<file path="config.mk">
export PLATFORM = ihp-sg13g2
export DESIGN_NAME = soc_data_bus
export DESIGN_NICKNAME = d
export VERILOG_FILES = /design/src/rtl/soc_data_bus.sv
export SDC_FILE = /design/constraint.sdc
export NUM_CORES = 1
export LEC_CHECK = 0
export BUFFER_PORTS_ARGS = -buffer_cell sg13g2_buf_2
export CAP_MARGIN = 20
export CORE_MARGIN = 35
export CORE_UTILIZATION = 48
export CTS_CLUSTER_DIAMETER = 80
export CTS_CLUSTER_SIZE = 5
export DETAILED_ROUTE_END_ITERATION = 6
export GPL_TIMING_DRIVEN = 0
export PLACE_DENSITY = 0.84
export SLEW_MARGIN = 0
export SYNTH_ARGS = -nofsm -noshare
export SYNTH_HDL_FRONTEND = slang
export SYNTH_SLANG_ARGS = --single-unit
</file>
<file path="constraint.sdc">
create_clock -name clk -period 1.7 [get_ports clk]
set_input_delay 0.085 -clock clk [delete_from_list [all_inputs] [get_ports clk]]
set_output_delay 0.085 -clock clk [all_outputs]
set_load 0.005 [all_outputs]
</file>
<file path="src/rtl/soc_data_bus.sv">
// Data-side bus fabric: picks a slave from the top address bits, registers the
// access, runs a request/ready handshake with a timeout and stalls the core
// until the access completes. Unmapped or timed-out accesses report bus_err.
`timescale 1ns/1ps
module soc_data_bus #(
   parameter int DATA_WIDTH = 32,
   parameter int ADDR_WIDTH = 32,
   parameter int IDX_W      = 2,
   parameter int NUM_SLAVES = 4,
   parameter int TIMEOUT    = 16,
   parameter logic [DATA_WIDTH-1:0] ERR_RDATA = '0
) (
   input  logic                           clk,
   input  logic                           _rst,
   input  logic                           data_w_en,
   input  logic                           data_r_en,
   input  logic [DATA_WIDTH/8-1:0]        data_sel,
   input  logic [ADDR_WIDTH-1:0]          data_addr,
   input  logic [DATA_WIDTH-1:0]          data_out,
   output logic [DATA_WIDTH-1:0]          data_in,
   output logic                           stall,
   output logic                           bus_err,
   output logic [NUM_SLAVES-1:0]          s_req,
   output logic                           s_we,
   output logic [DATA_WIDTH/8-1:0]        s_sel,
   output logic [ADDR_WIDTH-1:0]          s_addr,
   output logic [DATA_WIDTH-1:0]          s_wdata,
   input  logic [NUM_SLAVES*DATA_WIDTH-1:0] s_rdata,
   input  logic [NUM_SLAVES-1:0]          s_ready
);

   localparam int SEL_W = DATA_WIDTH/8;
   localparam int CNT_W = $clog2(TIMEOUT + 1);

   typedef enum logic [1:0] {IDLE, ACCESS, DONE} state_t;

   state_t                  state_q, state_d;
   logic [NUM_SLAVES-1:0]   s_req_q, s_req_d;
   logic                    we_q, we_d;
   logic [SEL_W-1:0]        sel_q, sel_d;
   logic [ADDR_WIDTH-1:0]   addr_q, addr_d;
   logic [DATA_WIDTH-1:0]   wdata_q, wdata_d;
   logic [IDX_W-1:0]        idx_q, idx_d;
   logic [CNT_W-1:0]        cnt_q, cnt_d;
   logic [DATA_WIDTH-1:0]   rdata_q, rdata_d;
   logic                    err_q, err_d;

   logic                    req;
   logic                    mapped;
   logic [IDX_W-1:0]        idx;
   logic [NUM_SLAVES-1:0]   req_onehot;
   logic                    sel_ready;
   logic [DATA_WIDTH-1:0]   sel_rdata;

   assign req    = data_w_en | data_r_en;
   assign idx    = data_addr[ADDR_WIDTH-1 -: IDX_W];
   assign mapped = ({1'b0, idx} < (IDX_W+1)'(NUM_SLAVES));

   // Decode the incoming index to a one-hot request and mux the latched slave's ready/data
   always_comb begin
      req_onehot = '0;
      sel_ready  = 1'b0;
      sel_rdata  = '0;
      for (int k = 0; k < NUM_SLAVES; k++) begin
         req_onehot[k] = (idx == IDX_W'(k));
         if (idx_q == IDX_W'(k)) begin
            sel_ready = s_ready[k];
            sel_rdata = s_rdata[k*DATA_WIDTH +: DATA_WIDTH];
         end
      end
   end

   // Next-state logic: launch in IDLE, wait for ready or timeout in ACCESS, one-cycle DONE
   always_comb begin
      state_d = state_q;
      s_req_d = s_req_q;
      we_d    = we_q;
      sel_d   = sel_q;
      addr_d  = addr_q;
      wdata_d = wdata_q;
      idx_d   = idx_q;
      cnt_d   = cnt_q;
      rdata_d = rdata_q;
      err_d   = err_q;
      case (state_q)
         IDLE: begin
            if (req) begin
               if (mapped) begin
                  // a simultaneous read enable is ignored: the access is a write
                  we_d    = data_w_en;
                  sel_d   = data_sel;
                  addr_d  = data_addr;
                  wdata_d = data_out;
                  idx_d   = idx;
                  s_req_d = req_onehot;
                  cnt_d   = '0;
                  state_d = ACCESS;
               end else begin
                  err_d   = 1'b1;
                  rdata_d = ERR_RDATA;
                  state_d = DONE;
               end
            end
         end
         ACCESS: begin
            if (sel_ready) begin
               s_req_d = '0;
               err_d   = 1'b0;
               if (!we_q) rdata_d = sel_rdata;
               state_d = DONE;
            end else if (cnt_q == CNT_W'(TIMEOUT - 1)) begin
               s_req_d = '0;
               err_d   = 1'b1;
               rdata_d = ERR_RDATA;
               state_d = DONE;
            end else begin
               cnt_d = cnt_q + 1'b1;
            end
         end
         DONE: begin
            // the request still held here is the one just completed; never relaunch it
            err_d   = 1'b0;
            state_d = IDLE;
         end
         default: begin
            s_req_d = '0;
            err_d   = 1'b0;
            state_d = IDLE;
         end
      endcase
   end

   // State and access registers; reset also aborts an in-flight access without completion
   always_ff @(posedge clk) begin
      if (!_rst) begin
         state_q <= IDLE;
         s_req_q <= '0;
         we_q    <= 1'b0;
         sel_q   <= '0;
         addr_q  <= '0;
         wdata_q <= '0;
         idx_q   <= '0;
         cnt_q   <= '0;
         rdata_q <= '0;
         err_q   <= 1'b0;
      end else begin
         state_q <= state_d;
         s_req_q <= s_req_d;
         we_q    <= we_d;
         sel_q   <= sel_d;
         addr_q  <= addr_d;
         wdata_q <= wdata_d;
         idx_q   <= idx_d;
         cnt_q   <= cnt_d;
         rdata_q <= rdata_d;
         err_q   <= err_d;
      end
   end

   assign stall   = ((state_q == IDLE) & req) | (state_q == ACCESS);
   assign bus_err = err_q;
   assign data_in = rdata_q;
   assign s_req   = s_req_q;
   assign s_we    = we_q;
   assign s_sel   = sel_q;
   assign s_addr  = addr_q;
   assign s_wdata = wdata_q;

endmodule

</file>
==> metrics.csv, run 1 <==
stage;metric;value;unit
status;status;finished with violations;
status;violations;max-fanout violations;
place;io_buffers;309;
final_layout;n_antenna_cell;0;
drt;routed_wl;40870;um
flow_run;maxCapViolCount;0;
synthesis;avgSynthCellArea;18.56;um^2
power_and_ir_drop;peakVddDrop;0.008821;V
timing;timing.setup.tns;0;ns
synthesis;yosys.area.top_type;dfrbpq_1;
floorplanning;die_w;218.8;um
timing;hold_viol_final;0;
cts;clock_path_buffers;3;
synthesis;synth-compound-area-share;0.1566;
synthesis;synth-seq-cells;113;
timing;drv_fanout;1;
cts;htree_levels;5;
timing;finalCritPeriodShare;0.9493;
setup_path;cpMostUsedCell;buf_1;
timing;final.setup_skew;0.01266;ns
drt;vias_per_cell;5.700;
cts;post_cts.repair.setup_buffers;0;
global_route;antenna_found_initial;0;
synthesis;yosysUniqueCellTypes;30;
final_layout;drive_gt1_frac;0.3243;
drt;drt_iter0_drc;493;
drt;final_antenna_net_count;0;
floorplanning;core;21370;um^2
place;gp_congestion;0.6348;
setup_path;cp_cell_sequence;dlygate4sd3_1 > buf_2 > nor2_1 > buf_1 > buf_1 > buf_1 > buf_1 > a21oi_1 > buf_2;
power_and_ir_drop;totalPowerFinal;9.108;mW
global_route;grt_pass1_vias;6704;
cts;clock_latency;0.37;ns
drt;routedWlPerCell;34.78;um
drt;dr.pass1.iters;4;
floorplanning;num_rows;38;
power_and_ir_drop;pwr_density_cell;525.5;nW/um^2
timing;relSlewSlack;0.8383;
drt;vias;6698;
cts;clk_pin_slew;0.02;ns
place;hpwl;30440;um
setup_path;worst_path_max_delay_cell;dlygate4sd3_1;
final_layout;area_growth;62.98;%
cts;cts_tree;built;
timing;timing.fmax;619.7;MHz
drt;post-route-drc-count;0;
final_layout;finalNetCount;1366;
floorplanning;fp.dieH;218.8;um
timing;finalCriticalPeriod;1.614;ns
timing;setup_violations;0;
drt;wl_metal3;18240;um
floorplanning;die-area;47890;um^2
floorplanning;io_pins;311;
setup_path;crit_arrival;1.53;ns
setup_path;reg2reg_slack;0.14;ns
worst_hold_path;hold_class;in -> reg;
synthesis;synth_comb_area_leader;compound AO/OA/AOI/OAI gates;
floorplanning;initial_core_util;0.4975;
setup_path;startpoint_type;input port;
setup_path;max_stage_delay;0.36;ns
cts;cts_buffers;49;
setup_path;crit_type;in -> out;
final_layout;fin_util;0.8109;
global_route;overflow;0;
synthesis;synthXorXnorAreaFrac;0;
drt;metal4_length;2329;um
synthesis;netlist_area;10630;um^2
synthesis;synth_top_cell_area_share;0.5206;
setup_path;path_max_fanout;8;
global_route;grt_usage;0.1076;
synthesis;synth.area.top_cells;dfrbpq_1 52%, mux4_1 12%, o21ai_1 9.0%, nand2_1 7.0%, a21oi_1 6.2%;
setup_path;worstPathRequired;1.62;ns
synthesis;yosys_warnings;1;
cts;clkSinkCount;113;
final_layout;final_cell_mix;318 x buf_2, 113 x dfrbpq_1, 113 x tiehi;
timing;finalMaxSlewViolations;0;
final_layout;final_common_cell;buf_2;
cts;root_buffer;buf_8;
global_route;grt_max_degree;17;
timing;worstMarginPinSlew;0.4054;ns
setup_path;cp-end-kind;primary output;
timing;rsz0062_at_grt;no;
synthesis;synth_mux_area_frac;0.1217;
synthesis;ys_seq_area_frac;0.5206;
synthesis;synth-simple-area-share;0.1124;
synthesis;synth_cells;573;
floorplanning;taps;0;
power_and_ir_drop;leakage;429.5;nW
drt;metal2Wirelength;20300;um
global_route;grt_pass1_wl;56270;um
[metal layers]
layer / share of wire / track usage / vias up
Metal1: - / - / 3207
Metal3: 0.45 / 0.1691 / 317
Metal2: 0.50 / 0.2622 / 3174
Metal4: 0.057 / 0.009494 / 0
Metal5: 0 / 0 / -
[worst paths after layout]
| path | start | cells past startpoint | to |
|---|---|---|---|
| min reg2reg | data_in[8] | 2 | data_in[8] |
| max | data_w_en | 9 | stall |
| min | s_rdata[72] | 4 | data_in[8] |
| max reg2reg | state_q[1] | 10 | s_wdata[31] |
[final cells by class]
class / count / area, um^2
Buffer: 52 / 713.1
Clock buffer: 49 / 1504
Clock inverter: 15 / 81.65
Fill cell: 766 / 4042
Inverter: 41 / 223.2
Multi-Input combinational cell: 366 / 4155
Sequential cell: 113 / 5536
Tie cell: 113 / 820.1
Timing Repair Buffer: 426 / 4298
[Yosys cell counts]
| cell | count |
|---|---|
| a21o_1 | 2 |
| a21oi_1 | 73 |
| a21oi_2 | 1 |
| a22oi_1 | 1 |
| and2_1 | 2 |
| and3_1 | 1 |
| and4_1 | 2 |
| buf_1 | 29 |
| buf_16 | 6 |
| buf_2 | 8 |
| buf_4 | 3 |
| buf_8 | 3 |
| dfrbpq_1 | 113 |
| dlygate4sd1_1 | 2 |
| dlygate4sd2_1 | 1 |
| inv_1 | 41 |
| mux2_1 | 2 |
| mux4_1 | 33 |
| nand2_1 | 103 |
| nand2b_1 | 1 |
| nand3_1 | 12 |
| nand4_1 | 10 |
| nor2_1 | 5 |
| nor2_2 | 1 |
| nor2b_1 | 3 |
| nor3_1 | 6 |
| o21ai_1 | 105 |
| or2_1 | 2 |
| or4_1 | 1 |
| tiehi | 1 |
[sequential cells by signal, summed over array words and instances (netlist names)]
| name | flops |
|---|---|
| cnt_q | 5 |
| state_q | 2 |
| s_we | 1 |
| s_sel | 4 |
| s_addr | 32 |
| data_in | 32 |
| s_req | 4 |
| s_wdata | 32 |
| bus_err | 1 |
[kinds of logic (layout without fill, tap and decap cells)]
logic type             after synthesis  after routing
DFF                                113            113
buffers and inverters               93            583
AOI/OAI and AO/OA                  182            182
and+or+nand+nor                    149            149
other                                1            113
muxes                               35             35
[power breakdown]
| group | internal, mW | switching (mW) |
|---|---|---|
| registers | 3.86 | 0.0791 |
| clock network | 2.81 | 1.14 |
| logic | 0.633 | 0.592 |
| total | 7.30 | 1.81 |
[worst max-delay path, delay by kind of cell]
kind,cells,cell delay (ns)
AOI/OAI and AO/OA,1,0.12
buffers and inverters,7,1.24
and+or+nand+nor,1,0.09
[what timing repair did]
item,CTS,global route
endpoints found under the setup margin,0,31
resized for setup,0,1
endpoints found under the hold margin,74,0
hold buffers,71,0
[metrics by stage]
step,std cells,hold WS (ns),setup WS [ns],instance area [um^2]
global placement,994,0.2554,0.3638,14250
finish,1175,0.06984,0.08624,17330
detailed placement,1040,0.2565,0.1361,14580
global route,1175,0.04165,0.002074,17330
floorplan,685,0.1908,0.4961,11450
CTS,1175,0.05619,0.1193,17330
Power figures use the tool's default switching activity.
==> run 2: changes to the inputs <==
==> constraint.sdc (replaced) <==
create_clock -name clk -period 1.7 [get_ports clk]
set_input_delay 0.085 -clock clk [delete_from_list [all_inputs] [get_ports clk]]
set_output_delay 0.085 -clock clk [all_outputs]
set_load 0.05 [all_outputs]
==> run 2 against run 1 <==
The flow still finishes with violations (max-fanout violations). Maximum frequency is 1.7% higher. Global-route usage did not move. Worst hold slack about the same. Final cell count is the same.
==> metrics.csv, run 2 (synthesis gave the netlist of run 1 again) <==
stage;metric;value;unit
floorplanning;taps;0;
cts;cts_tree;built;
power_and_ir_drop;leakage;429.6;nW
setup_path;path_max_fanout;8;
cts;post_cts.repair.setup_buffers;0;
status;violations;max-fanout violations;
setup_path;worstPathRequired;1.62;ns
timing;worstMarginPinSlew;0.4054;ns
place;hpwl;30440;um
drt;final_antenna_net_count;0;
drt;routedWlPerCell;34.79;um
setup_path;cp_cell_sequence;dlygate4sd3_1 > buf_2 > nor2_1 > buf_1 > buf_2 > buf_1 > buf_1 > a21oi_1 > buf_2;
drt;metal2Wirelength;20330;um
setup_path;max_stage_delay;0.36;ns
final_layout;fin_util;0.8110;
global_route;grt_max_degree;17;
timing;whs;0.06983;ns
setup_path;crit_arrival;1.50;ns
timing;drv_fanout;1;
setup_path;cp-end-kind;primary output;
final_layout;final_cell_mix;319 x buf_2, 113 x dfrbpq_1, 113 x tiehi;
cts;clk_pin_slew;0.02;ns
floorplanning;fp.dieH;218.8;um
floorplanning;num_rows;38;
timing;finalMaxSlewViolations;0;
timing;timing.fmax;630.1;MHz
drt;drt_iter0_drc;494;
cts;root_buffer;buf_8;
cts;clock_latency;0.37;ns
drt;wl_metal3;18250;um
cts;htree_levels;5;
timing;relSlewSlack;0.8383;
drt;metal4_length;2304;um
setup_path;critPathTopFamily;buffers and inverters;
setup_path;worst_path_max_delay_cell;dlygate4sd3_1;
floorplanning;die-area;47890;um^2
cts;cts_buffers;49;
place;gp_congestion;0.6348;
timing;finalCritPeriodShare;0.9336;
flow_run;maxCapViolCount;0;
worst_hold_path;hold_class;in -> reg;
setup_path;cp_num_buf_inv;7;
place;io_buffers;309;
global_route;overflow;0;
global_route;grt_pass1_vias;6704;
setup_path;startpoint_type;input port;
global_route;antenna_found_initial;0;
place;place_ws;0.1361;ns
drt;post-route-drc-count;0;
final_layout;drive_gt1_frac;0.3251;
timing;timing.setup.tns;0;ns
global_route;use_metal4;0.009494;
drt;vias;6707;
cts;clock_path_buffers;3;
global_route;grt_use_metal2;0.2622;
setup_path;crit_type;in -> out;
timing;finalCriticalPeriod;1.587;ns
floorplanning;core;21370;um^2
final_layout;n_antenna_cell;0;
power_and_ir_drop;peakVddDrop;0.009369;V
global_route;grt_pass1_wl;56270;um
timing;setup_slack;0.1130;ns
global_route;top_usage_layer;Metal2;
final_layout;finalNetCount;1366;
timing;final.setup_skew;0.01265;ns
floorplanning;die_w;218.8;um
timing;hold_viol_final;0;
drt;routed_wl;40880;um
power_and_ir_drop;pwr_density_cell;543.5;nW/um^2
global_route;grt_usage;0.1076;
drt;vias_per_cell;5.708;
status;status;finished with violations;
global_route;use_metal3;0.1691;
final_layout;area_growth;62.99;%
timing;rsz0062_at_grt;no;
final_layout;final_common_cell;buf_2;
cts;clkSinkCount;113;
drt;dr.pass1.iters;4;
floorplanning;initial_core_util;0.4975;
timing;setup_violations;0;
floorplanning;io_pins;311;
==> run 2: path summary, 6_finish.rpt <==
| path | slack (ns) | cells after the start | startpoint | endpoint |
|---|---|---|---|---|
| setup / recovery | 0.11 | 9 | data_w_en | stall |
| hold / removal | 0.07 | 4 | s_rdata[72] | data_in[8] |
| hold reg to reg | 0.30 | 2 | data_in[8] | data_in[8] |
| setup reg to reg | 0.14 | 10 | state_q[1] | s_wdata[31] |
==> run 2: worst reg2reg max path: cells and delay by family (launching register included) <==
kind            cells  stage delay (ns)
simple gates        3             0.31
compound gates      1             0.10
buf+inv             6             0.81
flops               1             0.20
==> run 2: layout make-up <==
type / count / area (um^2)
Clock inverter: 15 / 81.65
Inverter: 41 / 223.2
Buffer: 52 / 713.1
Tie cell: 113 / 820.1
Timing Repair Buffer: 426 / 4300
Multi-Input combinational cell: 366 / 4155
Clock buffer: 49 / 1504
Fill cell: 766 / 4041
Sequential cell: 113 / 5536
==> run 2: what timing repair did <==
item | in CTS | in global routing
hold endpoints to repair | 74 | 0
endpoints found under the setup margin | 0 | 32
gates resized for setup | 0 | 2
hold buffers | 71 | 0
==> run 2: through the flow <==
stage	area, um^2	power (mW)	instances
after floorplan	11450	4.807	685
after global placement	14250	5.265	994
after detailed placement	14580	5.337	1040
after CTS	17330	9.351	1175
after global routing	17330	9.669	1175
final	17330	9.421	1175
==> run 2: metal layers <==
layer	vias to the layer above	part of all wire
Metal5	-	0
Metal4	0	0.056
Metal3	316	0.45
Metal2	3184	0.50
Metal1	3207	-
==> run 2: report_power, final <==
| group | switching [mW] | total (mW) | internal, mW |
|---|---|---|---|
| clock | 1.14 | 3.95 | 2.81 |
| combinational | 0.898 | 1.54 | 0.640 |
| sequential | 0.0792 | 3.94 | 3.86 |
| total | 2.11 | 9.42 | 7.31 |
==> run 3: changes to the inputs <==
==> constraint.sdc (replaced) <==
create_clock -name clk -period 1.6 [get_ports clk]
set_input_delay 0.08 -clock clk [delete_from_list [all_inputs] [get_ports clk]]
set_output_delay 0.08 -clock clk [all_outputs]
set_load 0.05 [all_outputs]
==> run 3 against run 2 <==
Setup slack worse by 0.016 ns. Clock power up 6.3%. The flow still finishes with violations (max-fanout violations). Critical path depth down 1. Critical endpoint is now data_in[30].
==> metrics.csv, run 3 (synthesis gave the netlist of run 1 again) <==
stage;metric;value;unit
drt;routed_wl;40920;um
drt;drt_iter0_drc;443;
final_layout;fin_area;17360;um^2
place;hpwl;30440;um
floorplanning;initial_core_util;0.4975;
timing;finalCriticalPeriod;1.503;ns
floorplanning;fp.dieH;218.8;um
setup_path;worstPathRequired;1.83;ns
cts;clk_pin_slew;0.02;ns
timing;whs;0.06523;ns
status;violations;max-fanout violations;
drt;post-route-drc-count;0;
status;status;finished with violations;
worst_hold_path;hold_class;in -> reg;
timing;setup_violations;0;
timing;finalCritPeriodShare;0.9395;
place;placed_area;14580;um^2
floorplanning;num_rows;38;
power_and_ir_drop;pwr_density_cell;577.1;nW/um^2
final_layout;fin_cells;1177;
cts;clock_path_buffers;3;
drt;vias_per_cell;5.698;
global_route;overflow;0;
cts;clkSinkCount;113;
floorplanning;core;21370;um^2
global_route;grt_pass1_vias;6708;
floorplanning;io_pins;311;
cts;root_buffer;buf_8;
place;gp_congestion;0.6348;
setup_path;reg2reg_slack;0.1;ns
global_route;grt_pass1_wl;56200;um
cts;clock_latency;0.37;ns
global_route;use_metal4;0.009494;
drt;routedWlPerCell;34.76;um
timing;finalMaxSlewViolations;0;
floorplanning;die-area;47890;um^2
timing;worstMarginPinSlew;0.4054;ns
final_layout;finalNetCount;1368;
power_and_ir_drop;totalPowerFinal;10.02;mW
place;dp_cells;1040;
place;io_buffers;309;
setup_path;cp-end-kind;register;
cts;cts_buffers;49;
power_and_ir_drop;leakage;427.2;nW
global_route;grt_max_degree;17;
final_layout;final_cell_mix;323 x buf_2, 113 x dfrbpq_1, 113 x tiehi;
setup_path;crit_arrival;1.74;ns
flow_run;maxCapViolCount;0;
final_layout;area_growth;63.27;%
final_layout;final_common_cell;buf_2;
setup_path;startpoint_type;register;
drt;final_antenna_net_count;0;
power_and_ir_drop;peakVddDrop;0.009912;V
timing;timing.fmax;665.2;MHz
timing;hold_viol_final;0;
final_layout;drive_gt1_frac;0.3288;
global_route;grt_use_metal2;0.2620;
setup_path;crit_type;reg -> reg;
cts;cts_tree;built;
global_route;grt_usage;0.1075;
worst_hold_path;holdPathStages;4;
floorplanning;taps;0;
global_route;use_metal3;0.1689;
timing;final.setup_skew;0.01336;ns
setup_path;reg2reg_depth;8;
floorplanning;die_w;218.8;um
drt;dr.pass1.iters;5;
final_layout;n_antenna_cell;0;
drt;vias;6706;
cts;htree_levels;5;
global_route;top_usage_layer;Metal2;
timing;drv_fanout;1;
global_route;antenna_found_initial;0;
setup_path;path_max_fanout;8;
timing;relSlewSlack;0.8383;
[run 3: metrics by stage]
stage / setup WS, ns / utilization / TNS, ns
2_1_floorplan: 0.2173 / - / 0
3_3_place_gp: 0.2638 / 0.6667 / 0
3_5_place_dp: 0.03615 / 0.6823 / 0
4_1_cts: 0.01989 / 0.8108 / 0
5_1_grt: -0.0001958 / 0.8123 / -0.0001958
6_report: 0.09680 / 0.8123 / 0
[run 3: routing by layer]
layer / vias up / part of all wire / routed length, um
Metal1: 3209 / - / -
Metal2: 3176 / 0.50 / 20260
Metal3: 312 / 0.44 / 18180
Metal4: 9 / 0.060 / 2454
Metal5: - / 0.00049 / 20
[run 3: area by class of cell]
class / instances / area, um^2
sequential: 113 / 5536
inverter: 41 / 223.2
tie: 113 / 820.1
fill: 767 / 4012
clock inverter: 15 / 81.65
buffer: 52 / 713.1
multi-input combinational: 366 / 4155
timing repair buffer: 428 / 4329
clock buffer: 49 / 1504
[run 3: final timing paths]
check / start / to
max reg2reg: s_addr[30] / data_in[30]
min: s_rdata[72] / data_in[8]
max: s_addr[30] / data_in[30]
min reg2reg: data_in[8] / data_in[8]
[run 3: worst max-delay path, stage by stage (launching register included)]
cell and delay [ns]:
dfrbpq_1 0.23, buf_16 0.11, mux4_1 0.31, or4_1 0.23, nand3_1 0.07, buf_8 0.11, buf_16 0.07, buf_1 0.16
o21ai_1 0.10
[run 3: power by group]
part | total [mW] | switching (mW) | internal (mW)
registers | 4.18 | 0.0841 | 4.10
clock network | 4.20 | 1.21 | 2.99
logic | 1.64 | 0.953 | 0.688
[run 3: repair_timing]
action,4_1_cts,5_1_grt
endpoints found under the setup margin,0,44
hold endpoints to repair,74,0
resized for setup,0,8
hold buffers,71,0
setup buffers,0,2
